File: config.mk
export PLATFORM = asap7
export DESIGN_NAME = viewport_transform
export DESIGN_NICKNAME = d
export VERILOG_FILES = /design/src/rtl/gfx_pkg.sv /design/src/rtl/fp32_to_q16.sv /design/src/rtl/viewport_transform.sv
export SDC_FILE = /design/constraint.sdc
export NUM_CORES = 1
export LEC_CHECK = 0
export ABC_AREA = 1
export ABC_CLOCK_PERIOD_IN_PS = 1360
export BUFFER_PORTS_ARGS = -buffer_cell BUFx2_ASAP7_75t_R
export CORE_MARGIN = 1.5
export CORE_UTILIZATION = 35
export CORNER = BC
export DETAILED_ROUTE_END_ITERATION = 16
export PLACE_DENSITY = 0.62
export SLEW_MARGIN = 15
export SYNTH_ARGS = -nofsm -noshare
export SYNTH_HDL_FRONTEND = slang
export SYNTH_SLANG_ARGS = --single-unit
File: constraint.sdc
# times in ps, capacitances in fF
create_clock -name clk -period 1360 [get_ports clk]
set_input_delay 0 -clock clk [delete_from_list [all_inputs] [get_ports clk]]
set_output_delay 0 -clock clk [all_outputs]
set_load 10 [all_outputs]
File: src/rtl/gfx_pkg.sv
// Shared graphics-pipeline types: fp32 words, Q2.16 fixed point and the
// viewport FSM state encoding.
package gfx_pkg;

    typedef logic [31:0] fp32_t;

    // Signed Q2.16: 1 sign bit, 2 integer bits, 16 fraction bits.
    typedef logic signed [18:0] q16_t;

    localparam int Q16_ONE = 65536;
    localparam int Q16_SAT = 131072;

    typedef enum logic [2:0] {
        VP_IDLE,
        VP_CX,
        VP_CY,
        VP_CZ,
        VP_SCALE,
        VP_DONE
    } vp_state_t;

endpackage

File: src/rtl/fp32_to_q16.sv
// Combinational fp32 -> signed Q2.16 converter with out-of-range flag.
// Magnitudes at or above 2.0 (and NaN/Inf) saturate to 2.0; anything
// below 2^-17 (and denormals) flushes to zero.
module fp32_to_q16
    import gfx_pkg::*;
(
    input  fp32_t val,
    output q16_t  q,
    output logic  oor
);

    logic        sign;
    logic [7:0]  expo;
    logic [23:0] sig;
    logic [4:0]  rsh;
    logic [17:0] mag;

    // Decode exponent class, then right-align the significand into Q16.
    always_comb begin
        // NOTE: every signal assigned in an always_comb gets a default first,
        // so no path through the if/case can leave it holding (a latch).
        sign = val[31];
        expo = val[30:23];
        sig  = {1'b1, val[22:0]};
        rsh  = '0;
        mag  = '0;
        oor  = 1'b0;

        if (expo >= 8'd128) begin
            // |v| >= 2, Inf or NaN (exponent 255 lands here too).
            mag = 18'(Q16_SAT);
            oor = 1'b1;
        end else if (expo < 8'd110) begin
            // Below Q16 resolution, including zero and denormals.
            mag = '0;
        end else begin
            // Exponents 110..127 always need a right shift of 7..24.
            rsh = 5'(8'd134 - expo);
            mag = 18'(sig >> rsh);
            if (mag > 18'(Q16_ONE)) begin
                oor = 1'b1;
            end
        end

        q = sign ? -q16_t'({1'b0, mag}) : q16_t'({1'b0, mag});
    end

endmodule

File: src/rtl/viewport_transform.sv
// NDC fp32 vertex -> screen-space pixel x/y, fixed-point depth and clip flag.
// One shared fp32_to_q16 converter is time-multiplexed over x, y, z; a
// final SCALE state maps Q2.16 NDC onto the screen and depth range.
module viewport_transform
    import gfx_pkg::*;
#(
    parameter int SCREEN_W   = 640,
    parameter int SCREEN_H   = 480,
    parameter int DEPTH_BITS = 16
) (
    input  logic                        clk,
    input  logic                        reset,
    input  logic                        start,
    input  fp32_t                       x,
    input  fp32_t                       y,
    input  fp32_t                       z,
    output logic [$clog2(SCREEN_W)-1:0] px,
    output logic [$clog2(SCREEN_H)-1:0] py,
    output logic [DEPTH_BITS-1:0]       pz,
    output logic                        clipped,
    output logic                        busy,
    output logic                        done
);

    localparam int PX_W = $clog2(SCREEN_W);
    localparam int PY_W = $clog2(SCREEN_H);
    localparam int XP_W = 18 + PX_W + 1;
    localparam int YP_W = 18 + PY_W + 1;
    localparam int PZ_MAX = (1 << DEPTH_BITS) - 1;

    vp_state_t state_q, state_d;
    fp32_t     x_q, x_d, y_q, y_d, z_q, z_d;
    q16_t      xq_q, xq_d, yq_q, yq_d, zq_q, zq_d;
    logic      clip_q, clip_d;
    logic [PX_W-1:0]       px_q, px_d;
    logic [PY_W-1:0]       py_q, py_d;
    logic [DEPTH_BITS-1:0] pz_q, pz_d;
    logic                  clipped_q, clipped_d;

    fp32_t conv_in;
    q16_t  conv_q;
    logic  conv_oor;

    logic signed [19:0] x_off, y_off, z_off;
    logic [17:0]        x_un, y_un, z_un, z_sh;
    logic [XP_W-1:0]    x_prod, x_pix;
    logic [YP_W-1:0]    y_prod, y_pix;
    logic [PX_W-1:0]    px_next;
    logic [PY_W-1:0]    py_next;
    logic [DEPTH_BITS-1:0] pz_next;

    fp32_to_q16 u_conv (
        .val (conv_in),
        .q   (conv_q),
        .oor (conv_oor)
    );

    // Steer the latched coordinate that the current state converts.
    always_comb begin
        conv_in = x_q;
        case (state_q)
            VP_CY:   conv_in = y_q;
            VP_CZ:   conv_in = z_q;
            default: conv_in = x_q;
        endcase
    end

    // Viewport mapping from the registered Q2.16 coordinates; negative
    // intermediates clamp to zero, results clamp to the top of each range.
    always_comb begin
        x_off = $signed({xq_q[18], xq_q}) + 20'sd65536;
        y_off = 20'sd65536 - $signed({yq_q[18], yq_q});
        z_off = $signed({zq_q[18], zq_q}) + 20'sd65536;

        x_un = (x_off < 0) ? '0 : 18'(x_off);
        y_un = (y_off < 0) ? '0 : 18'(y_off);
        z_un = (z_off < 0) ? '0 : 18'(z_off);

        x_prod = XP_W'(x_un) * XP_W'(SCREEN_W);
        y_prod = YP_W'(y_un) * YP_W'(SCREEN_H);
        x_pix  = x_prod >> 17;
        y_pix  = y_prod >> 17;
        z_sh   = z_un >> (17 - DEPTH_BITS);

        px_next = (x_pix > XP_W'(SCREEN_W - 1)) ? PX_W'(SCREEN_W - 1) : PX_W'(x_pix);
        py_next = (y_pix > YP_W'(SCREEN_H - 1)) ? PY_W'(SCREEN_H - 1) : PY_W'(y_pix);
        pz_next = (z_sh > 18'(PZ_MAX)) ? DEPTH_BITS'(PZ_MAX) : DEPTH_BITS'(z_sh);
    end

    // Next-state and datapath-load logic for the conversion sequence.
    always_comb begin
        state_d   = state_q;
        x_d       = x_q;
        y_d       = y_q;
        z_d       = z_q;
        xq_d      = xq_q;
        yq_d      = yq_q;
        zq_d      = zq_q;
        clip_d    = clip_q;
        px_d      = px_q;
        py_d      = py_q;
        pz_d      = pz_q;
        clipped_d = clipped_q;

        case (state_q)
            VP_IDLE: begin
                if (start) begin
                    x_d     = x;
                    y_d     = y;
                    z_d     = z;
                    clip_d  = 1'b0;
                    state_d = VP_CX;
                end
            end
            VP_CX: begin
                xq_d    = conv_q;
                clip_d  = clip_q | conv_oor;
                state_d = VP_CY;
            end
            VP_CY: begin
                yq_d    = conv_q;
                clip_d  = clip_q | conv_oor;
                state_d = VP_CZ;
            end
            VP_CZ: begin
                zq_d    = conv_q;
                clip_d  = clip_q | conv_oor;
                state_d = VP_SCALE;
            end
            VP_SCALE: begin
                px_d      = px_next;
                py_d      = py_next;
                pz_d      = pz_next;
                clipped_d = clip_q;
                state_d   = VP_DONE;
            end
            VP_DONE: begin
                state_d = VP_IDLE;
            end
            default: begin
                state_d = VP_IDLE;
            end
        endcase
    end

    // State and datapath registers with synchronous reset.
    always_ff @(posedge clk) begin
        // NOTE: sequential state uses non-blocking (<=) so every flop samples
        // the pre-edge values, independent of statement order.
        if (reset) begin
            state_q   <= VP_IDLE;
            x_q       <= '0;
            y_q       <= '0;
            z_q       <= '0;
            xq_q      <= '0;
            yq_q      <= '0;
            zq_q      <= '0;
            clip_q    <= 1'b0;
            px_q      <= '0;
            py_q      <= '0;
            pz_q      <= '0;
            clipped_q <= 1'b0;
        end else begin
            state_q   <= state_d;
            x_q       <= x_d;
            y_q       <= y_d;
            z_q       <= z_d;
            xq_q      <= xq_d;
            yq_q      <= yq_d;
            zq_q      <= zq_d;
            clip_q    <= clip_d;
            px_q      <= px_d;
            py_q      <= py_d;
            pz_q      <= pz_d;
            clipped_q <= clipped_d;
        end
    end

    assign px      = px_q;
    assign py      = py_q;
    assign pz      = pz_q;
    assign clipped = clipped_q;
    assign busy    = (state_q != VP_IDLE);
    assign done    = (state_q == VP_DONE);

endmodule

# Word-level counts from Yosys, hierarchy flattened
# Index checks and enable logic that the tools add are counted.
dict set report word_totals {
  register_bits 193
  latch_bits 0
  ramBits 0
  mem_bits_ro 0
  inputBits 99
  n_memories 0
}
dict set report op_classes {
  n_addsub 5
  mul 2
  div_mod_pow 0
  n_lt_le_gt_ge 9
  n_eq_ne 6
  n_shift 1
  n_mux 17
  n_bitwise 1
  reduce_logical 6
}
# op n
set ops {}
lappend ops {{$mux 18} 5}
lappend ops {{$pmux 32 s2} 1}
lappend ops {{$lt 20x1->1 const B} 3}
lappend ops {{$add 19x18->20 const B} 2}
lappend ops {{$shr 24x5->18} 1}
lappend ops {{$mul 18x4->22 const B} 1}
lappend ops {{$mul 18x3->21 const B} 1}
lappend ops {{$sub 18x19->20 const A} 1}
lappend ops {{$mux 19} 1}
lappend ops {{$neg 18->19} 1}
lappend ops {{$gt 18x17->1 const B} 1}
lappend ops {{$gt 17x16->1 const B} 1}
lappend ops {{$mux 16} 1}
lappend ops {{$pmux 3 s5} 1}
lappend ops {{$gt 11x10->1 const B} 1}
lappend ops {{$gt 10x9->1 const B} 1}
lappend ops {{$mux 10} 1}
lappend ops {{$mux 9} 1}
lappend ops {{$ge 8x8->1 const B} 1}
lappend ops {{$lt 8x7->1 const B} 1}
lappend ops {{$eq 3x2->1 const B} 2}
lappend ops {{$eq 3x3->1 const B} 2}
lappend ops {{$sub 3x5->5 const A} 1}
lappend ops {{$mux 1} 4}
lappend ops {{other kinds (10)} 11}

# Depth between registers and ports, before layout
# Gate-level depths: netlist (run 1).
dict set report logic_depth {
  word_depth 10
  mapped_depth 24
}

# By module
# Synthesis (run 1) repeated with hierarchy kept, for this count alone.
dict set report unflattened {
  cells_unflattened 1797
  area_unflattened_um2 210.652
}
# mod n_inst cells_each area_per_inst_um2
set by_module_without_submodules {}
lappend by_module_without_submodules {viewport_transform 1 1324 163.252}
lappend by_module_without_submodules {fp32_to_q16 1 473 47.400}

# Least setup slack after synthesis (run 1)
# Ideal clock, no wire load.
dict set report synth_path {
  path_type {flip-flop to flip-flop}
  start {reg yq_q[2]}
  end {reg py_q[7], in the netlist py[7]}
  setup_ps 12.5
  arrival_ps 529.6
  required_time_ps 1347.5
  slack_ps 818.0
  stages_incl_launch_ff 24
  synth_period_minus_slack_ps 542.0
  path_cell_list {DFFHQNx1 -> NAND2x1 -> NOR2x1 -> AND3x1 -> AND3x1 -> AND2x2 -> AO21x1 -> NAND2x1 -> NAND2x1 -> BUFx2 -> BUFx2 -> AND3x1 -> FAx1 -> INVx1 -> FAx1 -> NOR2x1 -> INVx1 -> AND3x1 -> AND3x1 -> AO221x1 -> INVx1 -> OAI21x1 -> XOR2x2 -> AOI21x1}
}
dict set report synth_between {
  elab_chain_cells 6
}
# element line_no
set synth_rtl {}
lappend synth_rtl {{start, declared} viewport_transform.sv:33} ;# q16_t xq_q, xq_d, yq_q, yq_d, zq_q, zq_d;
lappend synth_rtl {{start signal, assigned} viewport_transform.sv:169} ;# yq_q <= yq_d;
lappend synth_rtl {{$sub 18x19->20 *} viewport_transform.sv:72} ;# y_off = 20'sd65536 - $signed({yq_q[18], yq_q});
lappend synth_rtl {{$lt 20x1->1} viewport_transform.sv:76} ;# y_un = (y_off < 0) ? '0 : 18'(y_off);
lappend synth_rtl {{$mux 18 *} viewport_transform.sv:76}
lappend synth_rtl {{$mul 18x4->22 *} viewport_transform.sv:80} ;# y_prod = YP_W'(y_un) * YP_W'(SCREEN_H);
lappend synth_rtl {{$gt 10x9->1} viewport_transform.sv:86} ;# py_next = (y_pix > YP_W'(SCREEN_H - 1)) ? PY_W'(SCREEN_H - 1) : PY_W'(y_pix);
lappend synth_rtl {{$mux 9 *} viewport_transform.sv:86}
lappend synth_rtl {{end signal, assigned} viewport_transform.sv:173} ;# py_q <= py_d;
lappend synth_rtl {{end, declared} viewport_transform.sv:36} ;# logic [PY_W-1:0] py_q, py_d;
# Every way passes the cells marked *; elsewhere a longest branch is shown, timed or not.
# A chain may end at the register's enable or synchronous reset.

# Worst setup path in the final report (run 1)
dict set report layout_path {
  start {reg state_q[0]}
  end {reg yq_q[15]}
}
dict set report layout_between {
  elab_chain_cells 8
  word_cells_on_any_way 11
}
# element line_no
set layout_rtl {}
lappend layout_rtl {{start, declared} viewport_transform.sv:31} ;# vp_state_t state_q, state_d;
lappend layout_rtl {{start signal, assigned} viewport_transform.sv:164} ;# state_q <= state_d;
lappend layout_rtl {{$eq 3x2->1, on equally long branches} {viewport_transform.sv:61, viewport_transform.sv:105}}
lappend layout_rtl {{$pmux 32 s2} viewport_transform.sv:61} ;# case (state_q)
lappend layout_rtl {{$sub 3x5->5} fp32_to_q16.sv:38} ;# rsh = 5'(8'd134 - expo);
lappend layout_rtl {{$shr 24x5->18} fp32_to_q16.sv:39} ;# mag = 18'(sig >> rsh);
lappend layout_rtl {{$mux 18} fp32_to_q16.sv:33} ;# end else if (expo < 8'd110) begin
lappend layout_rtl {{$mux 18} fp32_to_q16.sv:29} ;# if (expo >= 8'd128) begin
lappend layout_rtl {{$neg 18->19} fp32_to_q16.sv:45} ;# q = sign ? -q16_t'({1'b0, mag}) : q16_t'({1'b0, mag});
lappend layout_rtl {{$mux 19} fp32_to_q16.sv:45}
# Parallel ways exist; a longest one is shown, timed or not.

==> flow_summary_export.csv, run 1 <==
group,metric,value,unit
synthesis,synth.avg_cell_area,0.117,µm²
outcome,outcome,"completed",
synthesis,yosysWarnings,1,
cells_and_area,diodes,0,
global_route,grt_util_all_layers,8.10,%
route,finalWirelength,5220,µm
cells_and_area,fillerInstances,2797,
die,rows,91,
cells_and_area,drive_gt1_share,39.2,%
timing,max_freq,1560,MHz
die,start_util,35.3,%
die,dieArea,770,µm²
timing,period_share,47.2,%
synthesis,synth-main-ff-cell,"DFFHQNx1",
worst_setup_path,startpoint_type,"flip-flop",
die,io_pins,137,
route,wl_m3,2590,µm
clocking,cts_max_level,4,
clocking,clk_pin_slew,11,ps
synthesis,syn-cell-area,214,µm²
route,m2Wirelength,2090,µm
worst_setup_path,worstPathRequired,1405,ps
place,gp_congestion,0.577,
place,portBuffers,136,
worst_setup_path,crit_path_max_fanout,40,
cells_and_area,layout_commonest_cell,"BUFx2",
timing,setup_violations,0,
synthesis,synth_seq_cells,192,
worst_setup_path,worstSetupPathType,"reg -> reg",
route,drt_first_iter_violations,424,
timing,skew,11.6,ps
clocking,root_buffer,"BUFx8",
global_route,grt_pass1_wl,8170,µm
clocking,cts_buffer_depth,2,
global_route,grt_overflow,0,
timing,whs,3.01,ps
timing,rsz0062_at_grt,"false",
die,core,606,µm²
hold_path,holdCritPathClass,"in -> reg",
worst_setup_path,critPathArrivalTime,686,ps
worst_setup_path,end_kind,"flip-flop",
route,vias,17200,
global_route,first_global_vias,16100,
synthesis,synth_top_cell_area_share,26.1,%
power,power,1.78,mW
clocking,clk_latency,67,ps
cells_and_area,final_core_util,43.3,%
cells_and_area,design_area,262,µm²
route,via_per_inst,6.82,
synthesis,yosysSeqAreaShare,26.1,%
cells_and_area,area_delta_synth_final,22.5,%
route,wl_m4,424,µm
timing,hold_viol,0,
route,drc_errors,0,
route,avgRoutedWirePerCell,2.06,µm
synthesis,synth_cell_types,43,
clocking,cts_buffers,17,
power,power_density,6800,mW/mm²
die,die_h,27.7,µm
cells_and_area,layout_common_cells,"588 x BUFx2, 319 x NAND2x1, 238 x INVx1, 192 x DFFHQNx1, 158 x AOI21x1",
clocking,cts_tree,"built",
cells_and_area,nets,2460,
timing,slew_headroom,34.6,%
timing,drv_slew,0,
flow_run,maxCapViolCount,0,
route,drt_pass1_iterations,4,
power,leakage,167,nW
clocking,cts-resized-gates,0,
place,dp_hpwl,3510,µm
synthesis,synthArstFlopShare,0,%
timing,layout_min_cycle_time,642,ps
timing,tns,0,ps
route,drtAntennaViolNets,0,
synthesis,syn_nets,1951,
synthesis,syn_inst,1826,
power,ir_worst_vdd,5.50,mV
synthesis,yosys.area.top_type,"DFFHQNx1",
synthesis,synth.area.top_cells,"DFFHQNx1 26%, NAND2x1 13%, AOI21x1 8.6%, AO21x1 6.2%, OA211x2 5.6%",
place,placed_area,221,µm²
die,die_x,27.7,µm
global_route,grt_max_degree,147,
clocking,cts_sinks,192,
timing,tightest_slew,209,ps
## registers in the layout, summed over array words and instances (netlist names), 3 cells and up
name	count
px	10
z_q	32
y_q	32
x_q	32
pz	16
zq_q	18
py	9
yq_q	19
state_q	3
xq_q	19
## critical path, stage by stage (launching register included)
cell and delay, ps:
DFFHQNx1 97, NOR2x2 28, NAND2x2 64, OAI21x1 27, NOR2x2 72, XOR2x2 84, NOR2x1 20, AO21x1 22
AO21x1 19, OR2x2 17, AO21x1 19, NAND2x1 19, AND2x2 21, INVx1 8, OAI21x1 20, NAND3x1 11
OAI21x1 11, NAND2x1 13, AOI21x1 11
## power breakdown
part           total [mW]  leakage, nW  internal [mW]  switching (mW)
clock               0.251         7.82          0.157          0.0939
combinational        1.26          128          0.605           0.659
sequential          0.268         31.2          0.247          0.0215
total                1.78          167           1.01           0.774
## Yosys cell counts, types with 3 or more instances
cell      count
OA21x2       30
AND2x2       62
BUFx6f        9
OA22x2        3
NAND2x1     320
INVx1       239
DFFHQNx1    192
AO32x1        5
OR2x2         6
AOI221x1     25
NAND2x2       9
AND4x1        5
BUFx3         9
OR4x1        18
AND3x1       51
BUFx2        81
OAI21x1      77
AND5x1        3
OR3x1         3
AO22x1        3
XNOR2x2      20
AOI21x1     158
AO21x1      153
FAx1         26
AO221x1       3
OA211x2     102
NOR2x2        7
XOR2x2       45
BUFx4f        6
NAND3x1      18
NOR2x1      119
## worst paths after layout
path / end / startpoint / depth (start not counted) / slack (ps)
setup / recovery: yq_q[15] / state_q[0] / 18 / 718
hold / removal: py[4] / reset / 6 / 3
setup reg to reg: yq_q[15] / state_q[0] / 18 / 718
hold reg to reg: px[3] / px[3] / 1 / 42
## cell families after synthesis
logic type | Yosys count | share of synthesized area (%)
adder cells (fa/ha/maj) | 26 | 2.48
buffers and inverters | 348 | 9.27
XOR/XNOR | 66 | 4.95
AO/OA/AOI/OAI | 566 | 29.8
flip-flops | 192 | 26.1
AND/OR/NAND/NOR | 628 | 27.4
## metrics by stage
stage               worst slack (ps)  std cells
finish                           718       2529
global route                     701       2529
CTS                              726       2492
detailed placement               736       2044
global placement                 746       2044
floorplan                        818       1826
## final cells by class
cell class / count / area (µm²) / share of cell area (%)
well taps: 182 / 5.31 / 2.02
inverters: 241 / 10.6 / 4.06
clock buffers: 24 / 7.23 / 2.76
repair buffers: 597 / 44.2 / 16.8
clock inverters: 7 / 0.685 / 0.261
flip-flops and latches: 192 / 56.0 / 21.3
multi-input cells: 1286 / 138 / 52.7
## repair_timing
item / 4_1_cts / 5_1_grt
hold buffers: 417 / 35
endpoints found under the hold margin: 127 / 35
setup buffers: 0 / 0
## routing by layer
layer	up-vias	share of wire, %	track usage (%)
M4	82	8.1	2.09
M3	807	50	16.5
M1	6983	-	-
M7	-	0	0
M6	0	0	0
M5	0	2.2	1.48
M2	9364	40	19.1
No activity file was read; power rests on OpenSTA's default activity.
==> inputs of run 2 (changes only) <==
--- a/config.mk
+++ b/config.mk
@@ -5,14 +5,14 @@
 export SDC_FILE = /design/constraint.sdc
 export NUM_CORES = 1
 export LEC_CHECK = 0
-export ABC_AREA = 1
-export ABC_CLOCK_PERIOD_IN_PS = 1360
+export ABC_AREA = 0
+export ABC_CLOCK_PERIOD_IN_PS = 540
 export BUFFER_PORTS_ARGS = -buffer_cell BUFx2_ASAP7_75t_R
 export CORE_MARGIN = 1.5
 export CORE_UTILIZATION = 35
 export CORNER = BC
 export DETAILED_ROUTE_END_ITERATION = 16
-export PLACE_DENSITY = 0.62
+export PLACE_DENSITY = 0.64
 export SLEW_MARGIN = 15
 export SYNTH_ARGS = -nofsm -noshare
 export SYNTH_HDL_FRONTEND = slang
==> constraint.sdc (replaced) <==
# times in ps, capacitances in fF
create_clock -name clk -period 540 [get_ports clk]
set_input_delay 0 -clock clk [delete_from_list [all_inputs] [get_ports clk]]
set_output_delay 0 -clock clk [all_outputs]
set_load 10 [all_outputs]
==> run 2 against run 1 <==
Sequential share of layout area is 1.1 points higher; total power grew to 2.6 times the previous value; first-iteration DRC count is 6.1% higher; critical endpoint is now py[8]; highest routed layer unchanged.
==> flow_summary_export.csv, run 2 <==
group,metric,value,unit
flow_run,maxCapViolCount,0,
clocking,cts_sinks,192,
cells_and_area,fillerInstances,2556,
power,cell_internal_pwr,2.79,mW
worst_setup_path,path_cells,"AND4x1 -> AND5x2 -> AND4x1 -> AO21x2 -> AO21x2 -> BUFx3 -> AND2x2 -> BUFx3 -> FAx1 -> INVx1 -> FAx1 -> XOR2x2 -> AND2x2 -> AND2x2 -> OA211x2 -> AO221x1 -> XOR2x2 -> AND3x1 -> AOI211x1",
timing,tns,0,ps
route,finalWirelength,5310,µm
cells_and_area,design_area,250,µm²
power,power_frac_seq,14.2,%
worst_setup_path,crit_path_max_fanout,13,
power,p_sw,1.86,mW
route,avgRoutedWirePerCell,2.29,µm
cells_and_area,layout_common_cells,"593 x BUFx2, 192 x DFFHQNx1, 168 x OA211x2, 163 x NAND2x1, 132 x AO21x1",
synthesis,syn-cell-area,200,µm²
synthesis,synth_cell_types,43,
timing,slew_headroom,36.6,%
worst_setup_path,crit_family,"simple AND/OR/NAND/NOR gates",
worst_setup_path,crit_start,"yq_q[2]",
outcome,outcome,"completed",
worst_setup_path,path_common_cell,"AND2x2",
worst_setup_path,end_kind,"flip-flop",
timing,tightest_slew,203,ps
cells_and_area,layout_commonest_cell,"BUFx2",
die,die_x,26.9,µm
power,p_sw_share,40.1,%
global_route,gr-usage-m2,18.0,%
clocking,clk_pin_slew,11,ps
timing,period_share,97.1,%
synthesis,synth.area.top_cells,"DFFHQNx1 28%, OA211x2 9.8%, NAND2x1 7.2%, AO21x1 5.9%, BUFx2 4.2%",
die,core,559,µm²
synthesis,synth-main-ff-cell,"DFFHQNx1",
die,dieArea,722,µm²
place,placed_area,209,µm²
synthesis,synth_seq_cells,192,
worst_setup_path,cp_slowest_cell,"FAx1",
timing,drv_slew,0,
route,drtAntennaViolNets,0,
clocking,cts_tree,"built",
place,dp_hpwl,3450,µm
power,power_density,18600,mW/mm²
synthesis,synth.avg_cell_area,0.124,µm²
clocking,cts_max_level,4,
cells_and_area,diodes,0,
timing,max_freq,1910,MHz
cells_and_area,reg_top3,"x_q: 32 flops, y_q: 32 flops, z_q: 32 flops",
global_route,grt_util_all_layers,8.21,%
timing,hold_viol,0,
clocking,cts_buffers,17,
route,via_per_inst,7.35,
die,rows,87,
place,gp_congestion,0.576,
place,portBuffers,136,
route,vias,17100,
global_route,first_global_vias,15200,
global_route,top_usage_layer,"M2",
route,drc_errors,0,
synthesis,synthArstFlopShare,0,%
clocking,clk_latency,70,ps
power,ir_worst_vdd,14.4,mV
power,p_clk_share,13.1,%
worst_setup_path,startpoint_type,"flip-flop",
worst_setup_path,path_buf_inv,3,
cells_and_area,drive_gt1_share,54.2,%
synthesis,yosys.area.top_type,"DFFHQNx1",
route,drt_first_iter_violations,450,
die,die_h,26.9,µm
worst_setup_path,worstSetupPathType,"reg -> reg",
route,drt_pass1_iterations,4,
hold_path,hold_start,"x[6]",
clocking,root_buffer,"BUFx8",
cells_and_area,area_delta_synth_final,25.2,%
timing,setup_violations,0,
synthesis,yosysSeqAreaShare,28.1,%
synthesis,syn_inst,1615,
global_route,grt_max_degree,91,
die,start_util,35.7,%
clocking,cts_buffer_depth,2,
power,combPwrFrac,72.6,%
synthesis,syn_nets,1740,
hold_path,holdCritPathClass,"in -> reg",
worst_setup_path,crit-reg2reg-launch,"yq_q[2]",
global_route,use_m4,2.01,%
global_route,grt_overflow,0,
power,leakage,168,nW
worst_setup_path,critical-path-max-stage-delay,57,ps
worst_setup_path,critPathArrivalTime,574,ps
synthesis,yosysMostFrequentCell,"DFFHQNx1",
worst_setup_path,worstPathRequired,590,ps
synthesis,synth_top_cell_area_share,28.1,%
die,io_pins,137,
timing,skew,16.0,ps
synthesis,ys_top_cells_by_count,"192 x DFFHQNx1, 168 x OA211x2, 164 x NAND2x1",
global_route,grt_pass1_wl,7820,µm
global_route,use_m3,17.6,%
cells_and_area,nets,2262,
synthesis,yosysWarnings,1,
timing,layout_min_cycle_time,524,ps
[run 2: cell types whose count changed after synthesis, sizes merged, moves of 21 or more]
cell	change
NAND2	-164
AOI21	-133
INV	-122
OR3	+80
NOR2	-77
OA211	+66
OAI21	-39
OA21	+38
AND2	+33
OR2	+33
XNOR2	+25
MAJ	+22
BUF	+21
[run 2: repair_timing]
action	4_1_cts	5_1_grt
hold buffers	374	83
endpoints found under the hold margin	100	53
gates resized for setup	1	0
setup buffers	1	1
endpoints found under the setup margin	1	1
pin swaps	1	2
[run 2: area by class of cell]
cell class                 count  area [µm²]  area share [%]
timing repair buffer         631        46.8            18.8
tap                          174        5.07            2.03
clock inverter                 8       0.991           0.397
clock buffer                  23        6.68            2.67
inverter                     119        5.26            2.11
sequential                   192        56.0            22.4
multi-input combinational   1176         129            51.6
[run 2: metal layers]
layer | share of wire, % | up-vias | wire length [µm]
M5 | 3.5 | 0 | 186
M2 | 36 | 9357 | 1930
M1 | - | 6624 | -
M4 | 7.7 | 140 | 407
M7 | 0 | - | 0
M3 | 53 | 955 | 2800
M6 | 0 | 0 | 0
[run 2: worst reg2reg max path, delay by kind of cell (launching register included)]
family / cells / stage delay, ps
flip-flops: 1 / 39
adder cells (fa/ha/maj): 2 / 97
buffers and inverters: 3 / 55
XOR/XNOR: 2 / 60
AND/OR/NAND/NOR: 7 / 155
AO/OA/AOI/OAI: 5 / 110
[run 2: path summary, 6_finish.rpt]
check             cells past startpoint      to  slack (ps)
setup / recovery                     19   py[8]          16
hold / removal                        6  x_q[6]           1
setup reg to reg                     19   py[8]          16
hold reg to reg                       1   py[0]          42
[run 2: logic make-up after synthesis]
group                    count (synthesis)  synth area share (%)
flip-flops                             192                  28.1
buffers and inverters                  247                  7.51
adder cells (fa/ha/maj)                 48                  4.11
AND/OR/NAND/NOR                        542                  24.7
XOR/XNOR                                84                  6.75
AO/OA/AOI/OAI                          502                  28.8
[run 2: power by group through the flow]
stage               clock network, mW  registers (mW)  logic, mW
floorplan                           0           0.666       2.95
global placement                    0           0.677       3.21
detailed placement                  0           0.677       3.23
CTS                             0.611           0.661       3.33
global route                    0.628           0.665       3.50
finish                          0.610           0.662       3.38
[run 2: per-stage QoR]
step	std cells	hold slack, ps	total power, mW	utilization [%]	setup WS, ps
5_1_grt	2323	-0.933	4.79	44.7	-0.730
6_report	2323	1.37	4.65	44.7	15.9
3_3_place_gp	1833	22.4	3.89	37.3	2.51
3_5_place_dp	1833	22.5	3.91	37.3	-10.5
2_1_floorplan	1615	11.1	3.62	-	-16.7
4_1_cts	2239	-10.2	4.60	43.6	13.5
==> inputs of run 3 (changes only) <==
--- a/config.mk
+++ b/config.mk
@@ -11,8 +11,10 @@
 export CORE_MARGIN = 1.5
 export CORE_UTILIZATION = 35
 export CORNER = BC
+export CTS_CLUSTER_SIZE = 24
 export DETAILED_ROUTE_END_ITERATION = 16
 export PLACE_DENSITY = 0.64
+export REMOVE_ABC_BUFFERS = 1
 export SLEW_MARGIN = 15
 export SYNTH_ARGS = -nofsm -noshare
 export SYNTH_HDL_FRONTEND = slang
==> run 3 against run 2 <==
Via count shrank 1.7%; clock skew grew 6.1 ps; die area stayed put; sequential power about the same; combinational power about the same; hold slack better by 2.1 ps; largest cell class unchanged; total power down 0.39%; core utilization increased by 0.19 points; clock power is 4.9% lower; count of clock-buffer cells in the layout is 2 lower.
==> flow_summary_export.csv, run 3 (synthesis gave the netlist of run 2 again) <==
group,metric,value,unit
clocking,clk_pin_slew,13,ps
clocking,clk_latency,74,ps
cells_and_area,layout_common_cells,"614 x BUFx2, 192 x DFFHQNx1, 168 x OA211x2, 163 x NAND2x1, 132 x AO21x1",
timing,setup_violations,0,
die,die_h,26.9,µm
cells_and_area,drive_gt1_share,54.7,%
hold_path,holdCritPathClass,"in -> reg",
place,placed_cells,1835,
clocking,cts_tree,"built",
global_route,grt_pass1_wl,7530,µm
worst_setup_path,critical-path-max-stage-delay,52,ps
timing,drv_slew,0,
worst_setup_path,crit_family,"compound AO/OA/AOI/OAI gates",
power,p_clk_share,12.5,%
timing,skew,22.1,ps
timing,tightest_slew,205,ps
clocking,cts_buffers,17,
route,drt_first_iter_violations,380,
timing,max_freq,1900,MHz
worst_setup_path,critPathArrivalTime,577,ps
die,io_pins,137,
timing,whs,3.44,ps
power,power_density,18500,mW/mm²
route,avgRoutedWirePerCell,2.11,µm
power,p_sw_share,39.7,%
worst_setup_path,path_cells,"AND4x1 -> AND5x1 -> AND4x1 -> AO21x2 -> AO21x2 -> BUFx3 -> AND3x2 -> FAx1 -> XNOR2x2 -> AO21x1 -> AO221x1 -> AO21x1 -> OA211x2 -> OR4x1 -> NAND2x1 -> AO21x1 -> AO32x1 -> XOR2x2 -> AND3x1 -> OA21x2",
power,p_sw,1.84,mW
cells_and_area,multiInputGateArea,129,µm²
global_route,first_global_vias,15400,
timing,slew_headroom,36.0,%
route,finalWirelength,4950,µm
clocking,root_buffer,"BUFx8",
power,combPwrFrac,73.2,%
timing,period_share,97.2,%
cells_and_area,nets,2285,
place,dp_hpwl,3230,µm
worst_setup_path,worstSetupPathType,"reg -> reg",
cells_and_area,reg_top3,"x_q: 32 flops, y_q: 32 flops, z_q: 32 flops",
flow_run,maxCapViolCount,0,
die,start_util,35.7,%
timing,rsz0062_at_grt,"false",
route,drc_errors,0,
power,power,4.63,mW
cells_and_area,final_core_util,44.8,%
global_route,grt_overflow,0,
worst_setup_path,startpoint_type,"flip-flop",
die,core,559,µm²
clocking,cts_max_level,4,
place,dp_slack,3.45,ps
die,die_x,26.9,µm
timing,worst_slack,14.9,ps
timing,layout_min_cycle_time,525,ps
worst_setup_path,cp_slowest_cell,"FAx1",
die,dieArea,722,µm²
worst_setup_path,worstPathRequired,592,ps
global_route,grt_max_degree,97,
cells_and_area,area_delta_synth_final,25.7,%
power,ir_worst_vdd,18.4,mV
power,power_frac_seq,14.3,%
outcome,outcome,"completed",
worst_setup_path,end_kind,"flip-flop",
cells_and_area,layout_commonest_cell,"BUFx2",
cells_and_area,diodes,0,
place,portBuffers,136,
route,vias,16800,
clocking,cts_sinks,192,
worst_setup_path,path_common_cell,"AO21x1",
power,leakage,168,nW
place,gp_congestion,0.561,
route,drtAntennaViolNets,0,
route,via_per_inst,7.16,
timing,hold_viol,0,
clocking,cts_buffer_depth,2,
route,drt_pass1_iterations,4,
cells_and_area,fillerInstances,2643,
worst_setup_path,crit_path_max_fanout,7,
worst_setup_path,path_buf_inv,1,
power,cell_internal_pwr,2.79,mW
die,rows,87,
global_route,grt_util_all_layers,7.84,%
cells_and_area,final_cells,2346,
cells_and_area,register_area,56.0,µm²
run 3: final timing paths:
check                 end    start  cells after the start  slack (ps)
setup / recovery    py[5]  yq_q[0]                     20          15
hold / removal    x_q[27]    start                      5           3
setup reg to reg    py[5]  yq_q[0]                     20          15
hold reg to reg   clipped   clip_q                      2          39
run 3: worst min-delay path: stages:
cell and delay [ps]:
BUFx2 10, BUFx2 18, AO21x1 14, OA211x2 16, BUFx2 12
run 3: area by class of cell:
cell class                 instances  share of cell area (%)
multi-input combinational       1176                    51.3
sequential                       192                    22.3
timing repair buffer             654                    19.3
clock buffer                      21                    2.44
inverter                         119                    2.10
tap                              174                    2.02
clock inverter                    10                   0.529
run 3: layer usage:
layer	part of all wire (%)	wire length [µm]	up-vias	GRT usage, %
M6	0	0	0	0
M4	7.2	356	121	1.96
M2	37	1850	9155	17.1
M3	52	2590	844	16.7
M5	3.1	152	0	2.05
M1	-	-	6669	-
M7	0	0	-	0
run 3: repair_timing:
action | CTS | global route
endpoints found under the setup margin | 0 | 2
gates resized for setup | 0 | 5
setup buffers | 0 | 4
hold buffers | 374 | 102
endpoints found under the hold margin | 103 | 54
run 3: through the flow:
stage / TNS [ps] / cell area (µm²)
final: 0 / 251
after global routing: 0 / 251
after CTS: 0 / 243
after detailed placement: 0 / 208
after global placement: 0 / 208
after floorplan: -11424 / 190
run 3: power by group through the flow:
stage                     clock, mW  sequential (mW)  combinational [mW]
final                         0.580            0.662                3.39
after floorplan                   0            0.683                2.94
after CTS                     0.582            0.661                3.32
after detailed placement          0            0.677                3.24
after global routing          0.603            0.665                3.53
after global placement            0            0.676                3.21
